### src/rtl/hls_ctrl_pkg.sv
// Shared definitions for the HLS ap_ctrl_hs initiator: FSM state encoding and
// response status codes (also used by the key-loader and the testbench).
package hls_ctrl_pkg;

  typedef enum logic [2:0] {
    S_IDLE    = 3'd0,
    S_START   = 3'd1,
    S_WAIT    = 3'd2,
    S_RECOVER = 3'd3,
    S_RESP    = 3'd4
  } state_t;

  localparam logic [1:0] ST_OK      = 2'b00;
  localparam logic [1:0] ST_TIMEOUT = 2'b01;
  localparam logic [1:0] ST_NO_VLD  = 2'b10;

endpackage

### src/rtl/hls_ctrl_watchdog.sv
// Loadable down-counter that stops at zero. One instance serves both the job
// timeout window and the core reset hold time.
module hls_ctrl_watchdog #(
  parameter int W = 11
) (
  input  logic         clk,
  input  logic         rst,
  input  logic         load,
  input  logic [W-1:0] load_val,
  input  logic         dec,
  output logic         expired
);

  logic [W-1:0] count;

  // A load takes priority over the decrement issued in the same cycle.
  always_ff @(posedge clk) begin
    if (rst) begin
      count <= '0;
    end else if (load) begin
      count <= load_val;
    end else if (dec && (count != '0)) begin
      count <= count - 1'b1;
    end
  end

  assign expired = (count == '0);

endmodule

### src/rtl/hls_ctrl_initiator.sv
// Initiator for the ap_ctrl_hs handshake: launches one job on a locked HLS core,
// collects its result and recovers a hung core by timeout and reset.
module hls_ctrl_initiator
  import hls_ctrl_pkg::*;
#(
  parameter int ARG_W       = 128,
  parameter int RES_W       = 32,
  parameter int TIMEOUT_CYC = 1024,
  parameter int RST_CYC     = 4,
  parameter int CNT_W       = 16
) (
  input  logic             ap_clk,
  input  logic             ap_rst,
  input  logic             req_valid,
  output logic             req_ready,
  input  logic [ARG_W-1:0] req_args,
  output logic             core_start,
  output logic [ARG_W-1:0] core_args,
  input  logic             core_ready,
  input  logic             core_done,
  input  logic             core_idle,
  input  logic [RES_W-1:0] core_res,
  input  logic             core_res_vld,
  output logic             core_rst,
  output logic             rsp_valid,
  input  logic             rsp_ready,
  output logic [RES_W-1:0] rsp_data,
  output logic [1:0]       rsp_status,
  output logic [CNT_W-1:0] cnt_ok,
  output logic [CNT_W-1:0] cnt_fail
);

  localparam int WD_MAX = (TIMEOUT_CYC > RST_CYC) ? TIMEOUT_CYC : RST_CYC;
  localparam int WD_W   = $clog2(WD_MAX) + 1;

  state_t            state, state_next;
  logic [RES_W-1:0]  res_reg;
  logic              vld_flag;
  logic              accept;
  logic              done_hit;
  logic              timeout_hit;
  logic              rsp_take;
  logic              wd_load;
  logic [WD_W-1:0]   wd_load_val;
  logic              wd_dec;
  logic              wd_expired;

  hls_ctrl_watchdog #(.W(WD_W)) u_watchdog (
    .clk      (ap_clk),
    .rst      (ap_rst),
    .load     (wd_load),
    .load_val (wd_load_val),
    .dec      (wd_dec),
    .expired  (wd_expired)
  );

  always_ff @(posedge ap_clk) begin
    if (ap_rst) begin
      state <= S_IDLE;
    end else begin
      state <= state_next;
    end
  end

  // Completion by core_done is tested before watchdog expiry so a done that
  // lands on the last allowed cycle still counts as a normal finish.
  always_comb begin
    state_next  = state;
    req_ready   = 1'b0;
    core_start  = 1'b0;
    core_rst    = 1'b0;
    rsp_valid   = 1'b0;
    accept      = 1'b0;
    done_hit    = 1'b0;
    timeout_hit = 1'b0;
    rsp_take    = 1'b0;
    wd_load     = 1'b0;
    wd_load_val = '0;
    wd_dec      = 1'b0;
    case (state)
      S_IDLE: begin
        req_ready = core_idle;
        if (req_valid && core_idle) begin
          accept      = 1'b1;
          wd_load     = 1'b1;
          wd_load_val = WD_W'(TIMEOUT_CYC - 1);
          state_next  = S_START;
        end
      end
      S_START: begin
        core_start = 1'b1;
        wd_dec     = 1'b1;
        if (core_ready && core_done) begin
          done_hit   = 1'b1;
          state_next = S_RESP;
        end else if (wd_expired) begin
          timeout_hit = 1'b1;
          wd_load     = 1'b1;
          wd_load_val = WD_W'(RST_CYC - 1);
          state_next  = S_RECOVER;
        end else if (core_ready) begin
          state_next = S_WAIT;
        end
      end
      S_WAIT: begin
        wd_dec = 1'b1;
        if (core_done) begin
          done_hit   = 1'b1;
          state_next = S_RESP;
        end else if (wd_expired) begin
          timeout_hit = 1'b1;
          wd_load     = 1'b1;
          wd_load_val = WD_W'(RST_CYC - 1);
          state_next  = S_RECOVER;
        end
      end
      S_RECOVER: begin
        core_rst = 1'b1;
        wd_dec   = 1'b1;
        if (wd_expired) begin
          state_next = S_RESP;
        end
      end
      S_RESP: begin
        rsp_valid = 1'b1;
        if (rsp_ready) begin
          rsp_take   = 1'b1;
          state_next = S_IDLE;
        end
      end
      default: state_next = S_IDLE;
    endcase
  end

  // A result strobe coincident with core_done is folded straight into the response.
  always_ff @(posedge ap_clk) begin
    if (ap_rst) begin
      core_args  <= '0;
      res_reg    <= '0;
      vld_flag   <= 1'b0;
      rsp_data   <= '0;
      rsp_status <= ST_OK;
      cnt_ok     <= '0;
      cnt_fail   <= '0;
    end else begin
      if (accept) begin
        core_args <= req_args;
        res_reg   <= '0;
        vld_flag  <= 1'b0;
      end
      if (((state == S_START) || (state == S_WAIT)) && core_res_vld) begin
        res_reg  <= core_res;
        vld_flag <= 1'b1;
      end
      if (done_hit) begin
        if (core_res_vld) begin
          rsp_status <= ST_OK;
          rsp_data   <= core_res;
        end else if (vld_flag) begin
          rsp_status <= ST_OK;
          rsp_data   <= res_reg;
        end else begin
          rsp_status <= ST_NO_VLD;
          rsp_data   <= '0;
        end
      end
      if (timeout_hit) begin
        rsp_status <= ST_TIMEOUT;
        rsp_data   <= '0;
      end
      if (rsp_take) begin
        if (rsp_status == ST_OK) begin
          if (cnt_ok != '1) cnt_ok <= cnt_ok + 1'b1;
        end else begin
          if (cnt_fail != '1) cnt_fail <= cnt_fail + 1'b1;
        end
      end
    end
  end

endmodule

### config.mk
export PLATFORM = asap7
export DESIGN_NAME = hls_ctrl_initiator
export DESIGN_NICKNAME = d
export VERILOG_FILES = /design/src/rtl/hls_ctrl_pkg.sv /design/src/rtl/hls_ctrl_watchdog.sv /design/src/rtl/hls_ctrl_initiator.sv
export SDC_FILE = /design/constraint.sdc
export NUM_CORES = 1
export LEC_CHECK = 0
export ABC_CLOCK_PERIOD_IN_PS = 590
export BUFFER_PORTS_ARGS = -buffer_cell BUFx2_ASAP7_75t_R
export CORE_ASPECT_RATIO = 1.75
export CORE_UTILIZATION = 40
export CORNER = BC
export CTS_CLUSTER_DIAMETER = 50
export DETAILED_ROUTE_END_ITERATION = 10
export PLACE_DENSITY = 0.73
export SKIP_LAST_GASP = 1
export SLEW_MARGIN = 10
export SYNTH_ARGS = -nofsm -noshare
export SYNTH_HDL_FRONTEND = slang
export SYNTH_HIERARCHICAL = 1
export SYNTH_MINIMUM_KEEP_SIZE = 0
export SYNTH_SLANG_ARGS = --single-unit
### constraint.sdc
# times in ps, capacitances in fF
create_clock -name ap_clk -period 590 [get_ports ap_clk]
set_clock_uncertainty 15 [all_clocks]
set_input_delay 29.5 -clock ap_clk [delete_from_list [all_inputs] [get_ports ap_clk]]
set_output_delay 29.5 -clock ap_clk [all_outputs]
set_load 2 [all_outputs]
### asap7_excerpts/config.mk
# From asap7/config.mk (excerpt)
# A value set with ?= is a default, which the design's own settings replace.
export DONT_USE_CELLS          = *x1p*_ASAP7* *xp*_ASAP7*
export DONT_USE_CELLS          += SDF* ICG*
export PLACE_DENSITY ?= 0.60
export MIN_ROUTING_LAYER       ?= M2
export MIN_CLK_ROUTING_LAYER   ?= M4
export MAX_ROUTING_LAYER       ?= M7
### asap7_excerpts/tech.lef
# From asap7/lef/asap7_tech_1x_201209.lef (excerpt)
LAYER M1
  TYPE ROUTING ;
  DIRECTION VERTICAL ;
  PITCH 0.036 ;
  WIDTH 0.018 ;
END M1
LAYER M2
  TYPE ROUTING ;
  DIRECTION HORIZONTAL ;
  WIDTH 0.018 ;
  PITCH 0.045 0.036 ;
END M2
LAYER M3
  TYPE ROUTING ;
  DIRECTION VERTICAL ;
  PITCH 0.036 ;
  WIDTH 0.018 ;
END M3
LAYER M4
  TYPE ROUTING ;
  DIRECTION HORIZONTAL ;
  PITCH 0.048 ;
  WIDTH 0.024 ;
END M4
LAYER M5
  TYPE ROUTING ;
  DIRECTION VERTICAL ;
  PITCH 0.048 ;
  WIDTH 0.024 ;
END M5
LAYER M6
  TYPE ROUTING ;
  DIRECTION HORIZONTAL ;
  PITCH 0.064 ;
  WIDTH 0.032 ;
END M6
LAYER M7
  TYPE ROUTING ;
  DIRECTION VERTICAL ;
  PITCH 0.064 ;
  WIDTH 0.032 ;
  TYPE ROUTING ;
  DIRECTION VERTICAL ;
END M7
# From asap7/lef/asap7sc7p5t_28_R_1x_220121a.lef (excerpt)
SITE asap7sc7p5t
  CLASS CORE ;
  SIZE 0.054 BY 0.270 ;
END asap7sc7p5t
### asap7_excerpts/setRC.tcl
# From asap7/setRC.tcl (excerpt)
# Resistance in kohm and capacitance in fF, per um of wire. Final timing uses extracted values instead.
set_layer_rc -layer M2 -resistance 4.62311E-02 -capacitance 1.84542E-01
set_layer_rc -layer M3 -resistance 3.63251E-02 -capacitance 1.53955E-01
set_layer_rc -layer M4 -resistance 2.03083E-02 -capacitance 1.89434E-01
set_layer_rc -layer M5 -resistance 1.93005E-02 -capacitance 1.71593E-01
set_layer_rc -layer M6 -resistance 1.18619E-02 -capacitance 1.76146E-01
set_layer_rc -layer M7 -resistance 1.25311E-02 -capacitance 1.47030E-01
set_wire_rc -signal -resistance 3.23151E-02 -capacitance 1.73323E-01
set_wire_rc -clock -resistance 5.13971E-02 -capacitance 1.44549E-01
### asap7_excerpts/cells.lib
/* Parts of the Liberty data used for synthesis and timing (excerpt, values as in the source).
   Cells: for some kinds of gate, the type with the most total area after synthesis of run 1. It
   also covers part of the worst setup path after layout of run 1. Delay tables are given for some
   arcs of that path. Units and nominal conditions, the same in each file, are given once.
   Everything else is left out. */
/* asap7/lib/NLDM/asap7sc7p5t_INVBUF_RVT_FF_nldm_220122.lib.gz */
library (asap7sc7p5t_INVBUF_RVT_FF_nldm_211120) {
  delay_model : table_lookup;
  capacitive_load_unit (1,ff);
  leakage_power_unit : "1pW";
  time_unit : "1ps";
  voltage_unit : "1V";
  nom_temperature : 0;
  nom_voltage : 0.77;
  operating_conditions (PVT_0P77V_0C) {
    process : 1;
    temperature : 0;
    voltage : 0.77;
  }
  cell (INVx1_ASAP7_75t_R) {
    area : 0.04374;
    leakage_power () {
      value : 32.6162;
    }
    pin (Y) {
      direction : output;
      function : "!A";
    }
    pin (A) {
      direction : input;
      capacitance : 0.683716;
      rise_capacitance : 0.683678;
      fall_capacitance : 0.683716;
    }
  }
}
/* asap7/lib/NLDM/asap7sc7p5t_OA_RVT_FF_nldm_211120.lib.gz */
library (asap7sc7p5t_OA_RVT_FF_nldm_211120) {
  cell (OA211x2_ASAP7_75t_R) {
    area : 0.11664;
    leakage_power () {
      value : 109.87;
    }
    pin (Y) {
      direction : output;
      function : "(A1 * B * C) + (A2 * B * C)";
    }
    pin (A1) {
      direction : input;
      capacitance : 0.541166;
      rise_capacitance : 0.536639;
      fall_capacitance : 0.541166;
    }
    pin (A2) {
      direction : input;
      capacitance : 0.570419;
      rise_capacitance : 0.570067;
      fall_capacitance : 0.570419;
    }
    pin (B) {
      direction : input;
      capacitance : 0.437017;
      rise_capacitance : 0.437017;
      fall_capacitance : 0.430291;
    }
    pin (C) {
      direction : input;
      capacitance : 0.447261;
      rise_capacitance : 0.447261;
      fall_capacitance : 0.439142;
    }
  }
}
/* asap7/lib/NLDM/asap7sc7p5t_SIMPLE_RVT_FF_nldm_211120.lib.gz */
library (asap7sc7p5t_SIMPLE_RVT_FF_nldm_250407) {
  lu_table_template (delay_template_7x7) {
    variable_1 : input_net_transition;
    variable_2 : total_output_net_capacitance;
  }
  cell (OR2x2_ASAP7_75t_R) {
    area : 0.08748;
    cell_leakage_power : 106.799;
    leakage_power () {
      value : 106.799;
    }
    pin (Y) {
      direction : output;
      function : "(A) + (B)";
    }
    pin (A) {
      direction : input;
      capacitance : 0.574119;
      rise_capacitance : 0.561511;
      fall_capacitance : 0.574119;
    }
    pin (B) {
      direction : input;
      capacitance : 0.572042;
      rise_capacitance : 0.572042;
      fall_capacitance : 0.571471;
    }
  }
  cell (OR3x2_ASAP7_75t_R) {
    area : 0.10206;
    pin (Y) {
      direction : output;
      function : "(A) + (B) + (C)";
      timing () {
        related_pin : "B";
        timing_sense : positive_unate;
        timing_type : combinational;
        cell_fall (delay_template_7x7) {
          index_1 ("5, 10, 20, 40, 80, 160, 320");
          index_2 ("1.44, 2.88, 5.76, 11.52, 23.04, 46.08, 92.16");
          values ( \
            "23.9023, 26.8267, 31.5432, 39.4717, 53.6361, 80.7003, 134.334", \
            "24.965, 27.8852, 32.607, 40.5387, 54.7085, 81.7863, 135.418", \
            "27.2098, 30.1221, 34.8466, 42.7785, 56.9524, 84.0419, 137.67", \
            "31.377, 34.3458, 39.1263, 47.0778, 61.2802, 88.3873, 141.991", \
            "37.87, 40.9262, 45.8467, 53.9963, 68.4202, 95.6369, 149.232", \
            "48.1023, 51.3454, 56.4928, 64.7899, 79.3269, 106.657, 160.408", \
            "64.4479, 68.0027, 73.5497, 82.2485, 97.0238, 124.364, 178.1" \
          );
        }
      }
    }
    pin (A) {
      direction : input;
      capacitance : 0.654571;
      rise_capacitance : 0.654571;
      fall_capacitance : 0.653536;
    }
    pin (B) {
      direction : input;
      capacitance : 0.613134;
      rise_capacitance : 0.601292;
      fall_capacitance : 0.613134;
    }
    pin (C) {
      direction : input;
      capacitance : 0.643408;
      rise_capacitance : 0.630368;
      fall_capacitance : 0.643408;
    }
  }
}
/* asap7/lib/NLDM/asap7sc7p5t_SEQ_RVT_FF_nldm_220123.lib */
library (asap7sc7p5t_SEQ_RVT_FF_nldm_220123) {
  lu_table_template (delay_template_7x7) {
    variable_1 : input_net_transition;
    variable_2 : total_output_net_capacitance;
  }
  cell (DFFHQNx1_ASAP7_75t_R) {
    area : 0.2916;
    leakage_power () {
      value : 150.698;
    }
    pin (QN) {
      direction : output;
      function : "IQN";
      timing () {
        related_pin : "CLK";
        timing_sense : non_unate;
        timing_type : rising_edge;
        cell_rise (delay_template_7x7) {
          index_1 ("5, 10, 20, 40, 80, 160, 320");
          index_2 ("0.72, 1.44, 2.88, 5.76, 11.52, 23.04, 46.08");
          values ( \
            "33.7549, 37.0862, 42.5329, 51.6495, 67.6078, 98.0141, 158.312", \
            "35.3278, 38.6193, 44.0722, 53.2093, 69.1807, 99.5755, 159.863", \
            "37.8917, 41.225, 46.6707, 55.7888, 71.7458, 102.15, 162.447", \
            "41.5975, 44.9369, 50.3807, 59.4977, 75.4545, 105.863, 166.15", \
            "46.4214, 49.7606, 55.2055, 64.3239, 80.2705, 110.691, 170.977", \
            "52.6827, 56.0193, 61.4665, 70.5944, 86.5556, 116.977, 177.287", \
            "60.1412, 63.481, 68.9239, 78.0464, 94.0076, 124.42, 184.711" \
          );
        }
      }
    }
    pin (CLK) {
      direction : input;
      capacitance : 0.52201;
      rise_capacitance : 0.517449;
      fall_capacitance : 0.52201;
    }
    pin (D) {
      direction : input;
      capacitance : 0.62135;
      rise_capacitance : 0.62135;
      fall_capacitance : 0.619256;
    }
    ff (IQN,IQNN) {
      clocked_on : "CLK";
      next_state : "!D";
    }
  }
}
# The excerpt's cells in the synthesized netlist of run 1
[synth_cell_usage]
columns = ["cell", "count", "total_area_um2"]
rows = [
  ["DFFHQNx1", 241, 70.276],
  ["OA211x2", 170, 19.829],
  ["OR2x2", 165, 14.434],
  ["INVx1", 248, 10.848],
  ["OR3x2", 1, 0.102],
  ["types not in the excerpt (35)", 466, 44.002],
  ["all cells", 1291, 159.491],
]

# Slew, load and delay along the final worst setup path of run 1
# With extracted wires. A load is pins plus wire; the timer also models wire resistance, so a delay can differ from the table's value at that load.
[layout_launch]
path_type = "reg-to-reg"
launch_clk_at_ps = 62.6
[layout_arcs]
columns = ["cell", "arc", "edges", "input_wire_delay_ps", "in_slew_ps", "fanout", "output_load_fF", "arc_delay_ps", "out_arrival_ps"]
rows = [
  ["DFFHQNx1", "CLK->QN", "rise->rise", 0.0, 18.1, 10, 9.86, 66.2, 128.8],
  ["NAND2x2", "B->Y", "rise->fall", 1.0, 68.1, 11, 7.77, 23.6, 153.5],
  ["OR3x2", "B->Y", "fall->fall", 0.5, 34.4, 38, 29.27, 61.7, 215.6],
  ["BUFx3", "A->Y", "fall->fall", 2.3, 87.9, 92, 67.94, 45.0, 263.0],
  ["OR2x2", "B->Y", "fall->fall", 78.8, 261.0, 1, 0.62, 46.7, 388.5],
  ["OA211x2", "B->Y", "fall->fall", 0.1, 12.6, 1, 0.74, 26.6, 415.1],
]
[layout_capture]
t_arrival_ps = 415.2
t_required_ps = 631.7
path_slack_ps = 216.5

==> flow_summary_export.csv, run 1 <==
group,metric,value,unit
cts,htreeDepth,1,
synthesis,synth-compound-area-share,20.1,%
synthesis,yosys_register_bits,241,
power,power_leakage,141,nW
sta,period_minus_slack,374,ps
floorplan,floorplan.die.height,28.4,µm
sta,worstMarginPinSlew,290,ps
synthesis,synth_cells,1291,
worst_setup_path,worstSetupStartpointType,"register",
synthesis,yosysTopAreaCell,"DFFHQNx1_ASAP7_75t_R",
synthesis,synth_comb_area_leader,"simple AND/OR/NAND/NOR gates",
finish,n_antenna_cell,0,
global_route,grt_pass1_vias,13130,
finish,largest_reg_flops,128,
synthesis,netlist_area,159,µm²
sta,grt_setup_unrepaired,"no",
route,routed-via-count,13733,
cts,cts_root_buffer,"BUFx8_ASAP7_75t_R",
route,route.m4.wl,582,µm
global_route,grt_pass1_wl,6440,µm
synthesis,seq_area_frac_synth,44.1,%
sta,setup_tns,0,ps
sta,timing.final.setup_violations,0,
sta,hold_violations_final,0,
cts,cts_sinks,241,
synthesis,ys_types,40,
sta,relSlewSlack,9.24,%
hold_path,hold_path_class,"input port to register",
synthesis,share_of_the_synthesized_area_in_the_top_cell_type,44.1,%
finish,post_route_cells_drive_above_1_share,59.2,%
floorplan,die_w,17.1,µm
route,m2Wirelength,1330,µm
worst_setup_path,timing.reg2reg.worst_path_depth,5,
route,via_per_inst,6.52,
place,dp_hpwl,2710,µm
cts,cts_tree,"built",
worst_setup_path,cp-end-kind,"register",
finish,areaGrowthSynthToFinish,34.2,%
hold_path,min_path_cells,6,
sta,fin_ws,216,ps
finish,finish.net_count,2073,
cts,insertion_delay,63,ps
synthesis,avgSynthCellArea,0.124,µm²
worst_setup_path,timing.setup.critical_path_class,"register to register",
synthesis,postSynth.asyncResetShare,0,%
route,final_antenna_violating_net_count,0,
worst_setup_path,crit_path_max_fanout,92,
route,drc,0,
route,dr.max_layer_used,"M5",
floorplan,initial_util,40.4,%
route,drt_first_iter_violations,227,
place,place.detailed.instances,1761,
global_route,globalRouteOverflowTotal,0,
power,worst_ir_drop_vdd,0.00473,V
worst_setup_path,reg2reg_setup_slack,216,ps
power,power.density_cell_area,9340,nW/µm²
cts,cts_buffers,13,
place,placement_stage_worst_setup_slack,236,ps
worst_setup_path,cp_slowest_stage_delay,66,ps
sta,period_share,63.3,%
cts,clkSlewWorstSetupHoldPaths,18,ps
place,numPortBuffers,365,
sta,slew_violations,0,
hold_path,holdPathEnd,"res_reg[9]",
worst_setup_path,crit_path_cell_trace,"NAND2x2 > OR3x2 > BUFx3 > OR2x2 > OA211x2",
place,gp_routability_congestion,0.578,
cts,cts_buffer_depth,3,
floorplan,floorplan.die_area,486,µm²
hold_path,hold_start,"core_res[9]",
finish,final_core_utilization,54.2,%
worst_setup_path,slowest_stage,"DFFHQNx1_ASAP7_75t_R",
route,wirelength,4180,µm
synthesis,synth.yosys.warnings,33,
sta,hold_slack,1.51,ps
job,max-cap-violations,0,
outcome,outcome,"completed",
worst_setup_path,crit-reg2reg-capture,"core_args[110]",
worst_setup_path,critical_path_rt,632,ps
route,route.m3.wl,2050,µm
global_route,globalRouteTotalUtil,10.0,%
synthesis,post_synth_main_area_contributors,"DFFHQNx1_ASAP7_75t_R, OA211x2_ASAP7_75t_R, OR2x2_ASAP7_75t_R, INVx1_ASAP7_75t_R, BUFx2_ASAP7_75t_R",
floorplan,coreArea,395,µm²
floorplan,num_io_pins,366,
route,drt_pre_antenna_iters,4,
synthesis,synthesized_area_fraction_occupied_by_adder_cells,0,%
synthesis,synth_nets,1459,
worst_setup_path,crit_arrival,415,ps
synthesis,yosys.area_share.xor_xnor,0.923,%
worst_setup_path,worst_reg2reg_path_startpoint,"state[0]",
synthesis,post_synth_and_or_nand_nor_area_fraction,23.4,%
floorplan,placement_rows,97,
sta,achievable_clock_frequency,2680,MHz
synthesis,synth_top_flop_cell,"DFFHQNx1_ASAP7_75t_R",
finish,finish.cell_count_without_fillers,2105,
global_route,grt_max_degree,139,
route,avgRoutedWirePerCell,1.99,µm
[placed cells by master, fill, tap and decap left out, drive strengths merged, types with 13 or more instances in the layout]
cell type,n
AND2,16
AND3,31
AO21,45
BUF,711
DFFHQN,241
INV,250
NAND2,48
NOR2,45
OA21,44
OA211,170
OAI21,13
OR2,165
OR3,59
OR4,13
[synth_stat cells (6+ instances only)]
cell	number
DFFHQNx1_ASAP7_75t_R	241
OR5x1_ASAP7_75t_R	10
NAND2x1_ASAP7_75t_R	47
AND2x2_ASAP7_75t_R	15
NOR2x1_ASAP7_75t_R	45
OR3x1_ASAP7_75t_R	57
XNOR2x2_ASAP7_75t_R	6
OR4x1_ASAP7_75t_R	11
AOI21x1_ASAP7_75t_R	11
INVx1_ASAP7_75t_R	248
OAI21x1_ASAP7_75t_R	13
BUFx2_ASAP7_75t_R	85
AO21x1_ASAP7_75t_R	45
OA211x2_ASAP7_75t_R	170
AND3x1_ASAP7_75t_R	30
OR2x2_ASAP7_75t_R	165
OA21x2_ASAP7_75t_R	44
[worst max-delay path: cells and delay by family, from the launching register on]
family,cells,cell delay (ps)
buffers and inverters,1,45
DFF,1,66
AOI/OAI and AO/OA,1,27
and+or+nand+nor,3,132
[worst max-delay path by stage]
stage / start / depth (start not counted) / to
after detailed placement: state[0] / 7 / res_reg[24]
after global placement: state[0] / 7 / res_reg[26]
after global routing: state[0] / 8 / u_watchdog/count[1]
final: state[0] / 5 / core_args[110]
after CTS: state[0] / 7 / res_reg[10]
after floorplan: u_watchdog/count[1] / 9 / u_watchdog/count[1]
[cells by family (layout without fill, tap and decap cells)]
group                  count (synthesis)  in the layout
XOR/XNOR                               9              9
other                                  1              1
AND/OR/NAND/NOR                      407            407
flip-flops                           241            241
buffers and inverters                343            963
AO/OA/AOI/OAI                        290            290
[layout make-up]
| type | instances | area, µm² |
|---|---|---|
| tap | 194 | 5.66 |
| tie | 1 | 0.0437 |
| timing repair buffer | 694 | 50.7 |
| clock buffer | 17 | 4.64 |
| multi-input combinational | 706 | 70.9 |
| clock inverter | 4 | 0.846 |
| inverter | 248 | 10.9 |
| sequential | 241 | 70.3 |
| fill | 1823 | 181 |
[stage by stage]
stage                     cell area, µm²  power [mW]
after floorplan                      159        1.37
after global placement               185        1.50
after detailed placement             185        1.51
after CTS                            214        1.99
after global routing                 214        2.05
final                                214        2.00
[what timing repair did]
item                                   in CTS  in global routing
endpoints found under the hold margin     163                  5
setup buffers                               0                  0
resized for setup                           0                  0
hold buffers                              318                  5
[metal layers]
| layer | GRT usage (%) | up-vias |
|---|---|---|
| M1 | - | 5416 |
| M2 | 19.8 | 7091 |
| M3 | 21.2 | 1024 |
| M4 | 4.99 | 202 |
| M5 | 3.02 | 0 |
| M6 | 0 | 0 |
| M7 | 0 | - |
[where the power goes]
| part | switching [mW] | leakage (nW) | total [mW] | internal, mW |
|---|---|---|---|---|
| Sequential | 0.0583 | 39.4 | 0.843 | 0.784 |
| Combinational | 0.348 | 96.7 | 0.705 | 0.357 |
| Clock | 0.224 | 4.92 | 0.450 | 0.226 |
| Total | 0.630 | 141 | 2.00 | 1.37 |
Note: power is estimated with default switching activity, not from simulation.
==> run 2, diff against run 1 <==
--- a/config.mk
+++ b/config.mk
@@ -5,14 +5,14 @@
 export SDC_FILE = /design/constraint.sdc
 export NUM_CORES = 1
 export LEC_CHECK = 0
-export ABC_CLOCK_PERIOD_IN_PS = 590
+export ABC_CLOCK_PERIOD_IN_PS = 320
 export BUFFER_PORTS_ARGS = -buffer_cell BUFx2_ASAP7_75t_R
 export CORE_ASPECT_RATIO = 1.75
 export CORE_UTILIZATION = 40
 export CORNER = BC
 export CTS_CLUSTER_DIAMETER = 50
 export DETAILED_ROUTE_END_ITERATION = 10
-export PLACE_DENSITY = 0.73
+export PLACE_DENSITY = 0.76
 export SKIP_LAST_GASP = 1
 export SLEW_MARGIN = 10
 export SYNTH_ARGS = -nofsm -noshare
==> constraint.sdc (replaced) <==
# times in ps, capacitances in fF
create_clock -name ap_clk -period 320 [get_ports ap_clk]
set_clock_uncertainty 15 [all_clocks]
set_input_delay 16 -clock ap_clk [delete_from_list [all_inputs] [get_ports ap_clk]]
set_output_delay 16 -clock ap_clk [all_outputs]
set_load 2 [all_outputs]
==> flow_summary_export.csv, run 2 (synthesized netlist as in run 1, its figures left out) <==
group,metric,value,unit
worst_setup_path,cpLargestDelayFamily,"buffers and inverters",
cts,postCtsSetupBuffers,0,
worst_setup_path,cp.buffers_inverters,3,
power,report.power.total,3.77,mW
cts,cts_buffer_depth,3,
route,via_per_inst,6.48,
route,avgRoutedWirePerCell,2.04,µm
worst_setup_path,cp-end-kind,"register",
route,drc,0,
sta,relSlewSlack,31.8,%
sta,slew_violations,0,
place,numPortBuffers,365,
sta,period_share,103,%
sta,timing.final.setup_violations,39,
route,route.m4.wl,605,µm
route,route.m3.wl,2430,µm
floorplan,floorplan.die.height,28.4,µm
sta,fin_ws,-10.5,ps
sta,hold_slack,-0.342,ps
finish,n_antenna_cell,0,
cts,cts_buffers,13,
worst_setup_path,timing.reg2reg.worst_path_depth,6,
finish,finish.net_count,2256,
sta,hold_violations_final,1,
worst_setup_path,crit_arrival,372,ps
worst_setup_path,crit_path_cell_trace,"NAND2x2 > OR3x2 > INVx2 > BUFx6f > BUFx16f > OA211x2",
power,power_leakage,157,nW
place,gp_routability_congestion,0.575,
cts,cts_tree,"built",
sta,period_minus_slack,330,ps
global_route,grt_max_degree,134,
worst_setup_path,slowest_stage,"DFFHQNx1_ASAP7_75t_R",
global_route,grt_pass1_vias,13620,
route,routed-via-count,14817,
cts,clkSlewWorstSetupHoldPaths,23,ps
cts,htreeDepth,1,
finish,largest_reg_flops,128,
finish,most-common-layout-cells,"BUFx2_ASAP7_75t_R, INVx1_ASAP7_75t_R, DFFHQNx1_ASAP7_75t_R, OA211x2_ASAP7_75t_R, OR2x2_ASAP7_75t_R",
job,max-cap-violations,0,
cts,cts_root_buffer,"BUFx8_ASAP7_75t_R",
global_route,grt_pass1_wl,6630,µm
floorplan,coreArea,395,µm²
cts,insertion_delay,61,ps
worst_setup_path,worstSetupStartpointType,"register",
worst_setup_path,crit_path_max_fanout,98,
route,wirelength,4670,µm
outcome,outcome,"finished with violations",
sta,achievable_clock_frequency,3030,MHz
finish,fill_cells,1629,
worst_setup_path,crit-reg2reg-capture,"core_args[111]",
global_route,globalRouteTotalUtil,10.4,%
finish,post_route_cells_drive_above_1_share,62.8,%
power,power.density_cell_area,16600,nW/µm²
finish,finish.instance_area,227,µm²
finish,most_common_cell_after_layout_fill_and_taps_aside,"BUFx2_ASAP7_75t_R",
worst_setup_path,timing.setup.critical_path_class,"register to register",
floorplan,num_io_pins,366,
outcome,failing_checks,"negative hold slack, negative setup slack",
worst_setup_path,worst_reg2reg_path_startpoint,"state[1]",
floorplan,die_w,17.1,µm
route,drt_first_iter_violations,296,
route,drt_pre_antenna_iters,4,
worst_setup_path,critical_path_rt,361,ps
worst_setup_path,cp_slowest_stage_delay,60,ps
hold_path,hold_start,"req_args[62]",
route,m2Wirelength,1360,µm
place,dp_hpwl,2800,µm
cts,cts_sinks,241,
sta,worstMarginPinSlew,218,ps
sta,grt_setup_unrepaired,"no",
power,worst_ir_drop_vdd,0.00695,V
floorplan,floorplan.die_area,486,µm²
floorplan,placement_rows,97,
sta,setup_tns,-254,ps
floorplan,initial_util,40.4,%
hold_path,hold_path_class,"input port to register",
hold_path,holdPathEnd,"core_args[62]",
finish,areaGrowthSynthToFinish,42.5,%
hold_path,min_path_cells,5,
route,final_antenna_violating_net_count,0,
worst_setup_path,reg2reg_setup_slack,-10,ps
global_route,globalRouteOverflowTotal,0,
place,postPlaceCellArea,186,µm²
## run 2: worst max-delay path by stage
stage,end,cells past startpoint,slack (ps),startpoint
2_1_floorplan,u_watchdog/count[1],9,46,u_watchdog/count[1]
3_3_place_gp,core_args[41],5,46,state[0]
3_5_place_dp,core_args[41],5,43,state[0]
4_1_cts,core_args[18],6,43,state[0]
5_1_grt,core_args[4],6,10,state[1]
6_report,core_args[111],6,-10,state[1]
## run 2: worst reg2reg max path, stage by stage, from the launching register on
cell and delay, ps:
DFFHQNx1_ASAP7_75t_R 60, NAND2x2_ASAP7_75t_R 34, OR3x2_ASAP7_75t_R 27, INVx2_ASAP7_75t_R 15, BUFx6f_ASAP7_75t_R 23, BUFx16f_ASAP7_75t_R 35
OA211x2_ASAP7_75t_R 119
## run 2: stage by stage
| stage | worst slack [ps] | instances | hold slack [ps] | utilization [%] |
|---|---|---|---|---|
| after global placement | 45.6 | 1768 | 24.0 | 47.1 |
| after detailed placement | 43.5 | 1768 | 24.0 | 47.1 |
| final | -10.5 | 2287 | -0.342 | 57.6 |
| after global routing | 9.66 | 2287 | -1.39 | 57.6 |
| after floorplan | 46.3 | 1291 | -4.22 | - |
| after CTS | 42.6 | 2147 | -26.4 | 55.0 |
## run 2: what timing repair did
action                                  4_1_cts  5_1_grt
endpoints found under the hold margin       203       56
resized for setup                             0        1
hold buffers                                359      139
endpoints found under the setup margin        0       41
## run 2: power breakdown
group	total [mW]	switching (mW)	internal [mW]
combinational	1.44	0.694	0.748
sequential	1.55	0.102	1.45
clock	0.777	0.396	0.381
## run 2: cell type report
| class | instances | area [µm²] | area share (%) |
|---|---|---|---|
| repair buffers | 877 | 64.7 | 28.5 |
| flip-flops and latches | 241 | 70.3 | 30.9 |
| inverters | 248 | 10.9 | 4.78 |
| clock buffers | 18 | 4.39 | 1.93 |
| clock inverters | 2 | 0.423 | 0.186 |
| multi-input cells | 706 | 70.9 | 31.2 |
| tie cells | 1 | 0.0437 | 0.0192 |
| well taps | 194 | 5.66 | 2.49 |
## run 2: per-layer routing
layer	GRT usage [%]	share of wire, %	vias to the layer above
M6	0	0	0
M3	22.9	52	1116
M4	4.55	13	221
M2	19.3	29	7701
M7	0	0	-
M5	3.60	5.8	0
M1	-	-	5779
==> run 3, diff against run 2 <==
--- a/config.mk
+++ b/config.mk
@@ -5,6 +5,7 @@
 export SDC_FILE = /design/constraint.sdc
 export NUM_CORES = 1
 export LEC_CHECK = 0
+export ABC_AREA = 1
 export ABC_CLOCK_PERIOD_IN_PS = 320
 export BUFFER_PORTS_ARGS = -buffer_cell BUFx2_ASAP7_75t_R
 export CORE_ASPECT_RATIO = 1.75
@@ -12,7 +13,7 @@
 export CORNER = BC
 export CTS_CLUSTER_DIAMETER = 50
 export DETAILED_ROUTE_END_ITERATION = 10
-export PLACE_DENSITY = 0.76
+export PLACE_DENSITY = 0.75
 export SKIP_LAST_GASP = 1
 export SLEW_MARGIN = 10
 export SYNTH_ARGS = -nofsm -noshare
==> flow_summary_export.csv, run 3 <==
group,metric,value,unit
floorplan,die_w,17.6,µm
floorplan,initial_util,40.5,%
worst_setup_path,cp.buffers_inverters,3,
route,route.m3.wl,2970,µm
floorplan,floorplan.die.height,29.2,µm
global_route,grt_max_degree,94,
synthesis,avgSynthCellArea,0.128,µm²
synthesis,synth_top_flop_cell,"DFFHQNx1_ASAP7_75t_R",
power,power_leakage,159,nW
sta,period_minus_slack,314,ps
synthesis,netlist_area,170,µm²
synthesis,synthesized_area_fraction_occupied_by_adder_cells,0,%
place,place.detailed.instances,1831,
synthesis,seq_area_frac_synth,41.4,%
synthesis,yosysTopAreaCell,"DFFHQNx1_ASAP7_75t_R",
finish,finish.instance_area,258,µm²
synthesis,synth_comb_area_leader,"compound AO/OA/AOI/OAI gates",
route,wirelength,5650,µm
synthesis,post_synth_main_area_contributors,"DFFHQNx1_ASAP7_75t_R, OA21x2_ASAP7_75t_R, NOR2x1_ASAP7_75t_R, INVx1_ASAP7_75t_R, NAND2x1_ASAP7_75t_R",
power,power.density_cell_area,16000,nW/µm²
worst_setup_path,crit_path_cell_trace,"AND2x2 > AND3x2 > INVx3 > BUFx6f > OA21x2 > BUFx2",
worst_setup_path,cpLargestDelayFamily,"simple AND/OR/NAND/NOR gates",
sta,period_share,98.2,%
sta,achievable_clock_frequency,3180,MHz
synthesis,synth-compound-area-share,30.6,%
cts,cts_buffers,13,
route,via_per_inst,6.44,
finish,post_route_cells_drive_above_1_share,61.8,%
finish,most_common_cell_after_layout_fill_and_taps_aside,"BUFx2_ASAP7_75t_R",
synthesis,postSynth.asyncResetShare,0,%
route,drt_pre_antenna_iters,4,
cts,cts_sinks,241,
hold_path,hold_path_class,"input port to register",
finish,most-common-layout-cells,"BUFx2_ASAP7_75t_R, OA21x2_ASAP7_75t_R, INVx1_ASAP7_75t_R, DFFHQNx1_ASAP7_75t_R, NOR2x1_ASAP7_75t_R",
cts,cts_buffer_depth,3,
synthesis,synth_nets,1493,
worst_setup_path,timing.setup.critical_path_class,"register to register",
finish,largest_reg_flops,128,
route,route.m4.wl,636,µm
sta,grt_setup_unrepaired,"no",
worst_setup_path,critical_path_rt,361,ps
route,m2Wirelength,1720,µm
finish,finish.net_count,2574,
power,worst_ir_drop_vdd,0.00897,V
power,report.power.total,4.12,mW
worst_setup_path,slowest_stage,"DFFHQNx1_ASAP7_75t_R",
synthesis,synth_common_cells,"OA21x2_ASAP7_75t_R, INVx1_ASAP7_75t_R, DFFHQNx1_ASAP7_75t_R",
global_route,globalRouteTotalUtil,10.2,%
worst_setup_path,cp-end-kind,"register",
place,gp_routability_congestion,0.554,
finish,n_antenna_cell,0,
route,routed-via-count,16792,
sta,relSlewSlack,48.3,%
worst_setup_path,cp_slowest_stage_delay,56,ps
synthesis,yosys_register_bits,241,
sta,slew_violations,0,
finish,multiInputGateArea,81.6,µm²
place,numPortBuffers,365,
floorplan,coreArea,418,µm²
route,avgRoutedWirePerCell,2.17,µm
synthesis,yosysMostFrequentCell,"OA21x2_ASAP7_75t_R",
floorplan,floorplan.die_area,513,µm²
synthesis,ys_types,35,
route,drc,0,
cts,insertion_delay,63,ps
cts,cts_tree,"built",
sta,timing.final.setup_violations,0,
global_route,grt_pass1_vias,13833,
cts,htreeDepth,1,
route,drt_first_iter_violations,191,
sta,setup_tns,0,ps
outcome,outcome,"completed",
sta,worstMarginPinSlew,165,ps
finish,ff_latch_area,70.3,µm²
sta,fin_ws,5.70,ps
cts,postCtsSetupBuffers,0,
route,final_antenna_violating_net_count,0,
synthesis,share_of_the_synthesized_area_in_the_top_cell_type,41.4,%
cts,clkSlewWorstSetupHoldPaths,18,ps
floorplan,num_io_pins,366,
synthesis,synth.yosys.warnings,33,
finish,fill_cells,1692,
global_route,globalRouteOverflowTotal,0,
place,postPlaceCellArea,198,µm²
cts,cts_root_buffer,"BUFx8_ASAP7_75t_R",
worst_setup_path,crit_arrival,355,ps
synthesis,synth_cells,1325,
global_route,grt_pass1_wl,6890,µm
worst_setup_path,crit_path_max_fanout,82,
floorplan,placement_rows,100,
finish,finish.cell_count_without_fillers,2607,
finish,areaGrowthSynthToFinish,52.1,%
synthesis,yosys.area_share.xor_xnor,1.14,%
worst_setup_path,worstSetupStartpointType,"register",
job,max-cap-violations,0,
place,placement_stage_worst_setup_slack,29.1,ps
place,dp_hpwl,2950,µm
sta,hold_violations_final,0,
synthesis,post_synth_and_or_nand_nor_area_fraction,16.3,%
## run 3: layout make-up
cell class,count,area share (%)
clock buffer,16,1.71
inverter,258,4.44
multi-input combinational,747,31.6
sequential,241,27.2
tap,200,2.26
tie,1,0.0170
timing repair buffer,1144,32.7
## run 3: per-layer routing
metal  track usage (%)  vias up  share of wire [%]
M1                   -     6391                  -
M2                21.3     8776                 30
M3                22.2     1342                 53
M4                2.63      283                 11
M5                3.06        0                5.6
M6                   0        0                  0
M7                   0        -                  0
## run 3: what timing repair did
action	4_1_cts	5_1_grt
hold buffers	371	389
resized for setup	0	0
endpoints found under the hold margin	223	214
## run 3: cells by family after synthesis
family          Yosys count
other cells               1
buf+inv                 336
compound gates          450
simple gates            285
flops                   241
xor+xnor                 12
## run 3: final timing paths
| path | from | slack (ps) | cells after the start | end |
|---|---|---|---|---|
| worst max-delay path | state[0] | 6 | 6 | core_args[93] |
| worst min-delay path | core_res_vld | 0.2 | 4 | rsp_data[31] |
| worst max register to register | state[0] | 6 | 6 | core_args[93] |
| worst min register to register | cnt_fail[15] | 21 | 1 | cnt_fail[15] |
## run 3: tightest hold or removal path: stages
cell	delay, ps
BUFx2_ASAP7_75t_R	28
AO22x1_ASAP7_75t_R	27
NOR2x1_ASAP7_75t_R	8
AOI211x1_ASAP7_75t_R	7
## run 3: power by group
| group | internal [mW] | total (mW) | leakage (nW) | switching (mW) |
|---|---|---|---|---|
| Clock | 0.385 | 0.777 | 4.35 | 0.392 |
| Combinational | 0.857 | 1.81 | 115 | 0.950 |
| Sequential | 1.44 | 1.53 | 39.4 | 0.0946 |
| Total | 2.68 | 4.12 | 159 | 1.44 |
## run 3: per-stage QoR
step,hold WS [ps],utilization [%]
after floorplan,-4.27,-
final,0.248,61.7
after global placement,18.0,47.4
after detailed placement,18.1,47.4
after global routing,0.00275,61.7
after CTS,-48.0,54.9
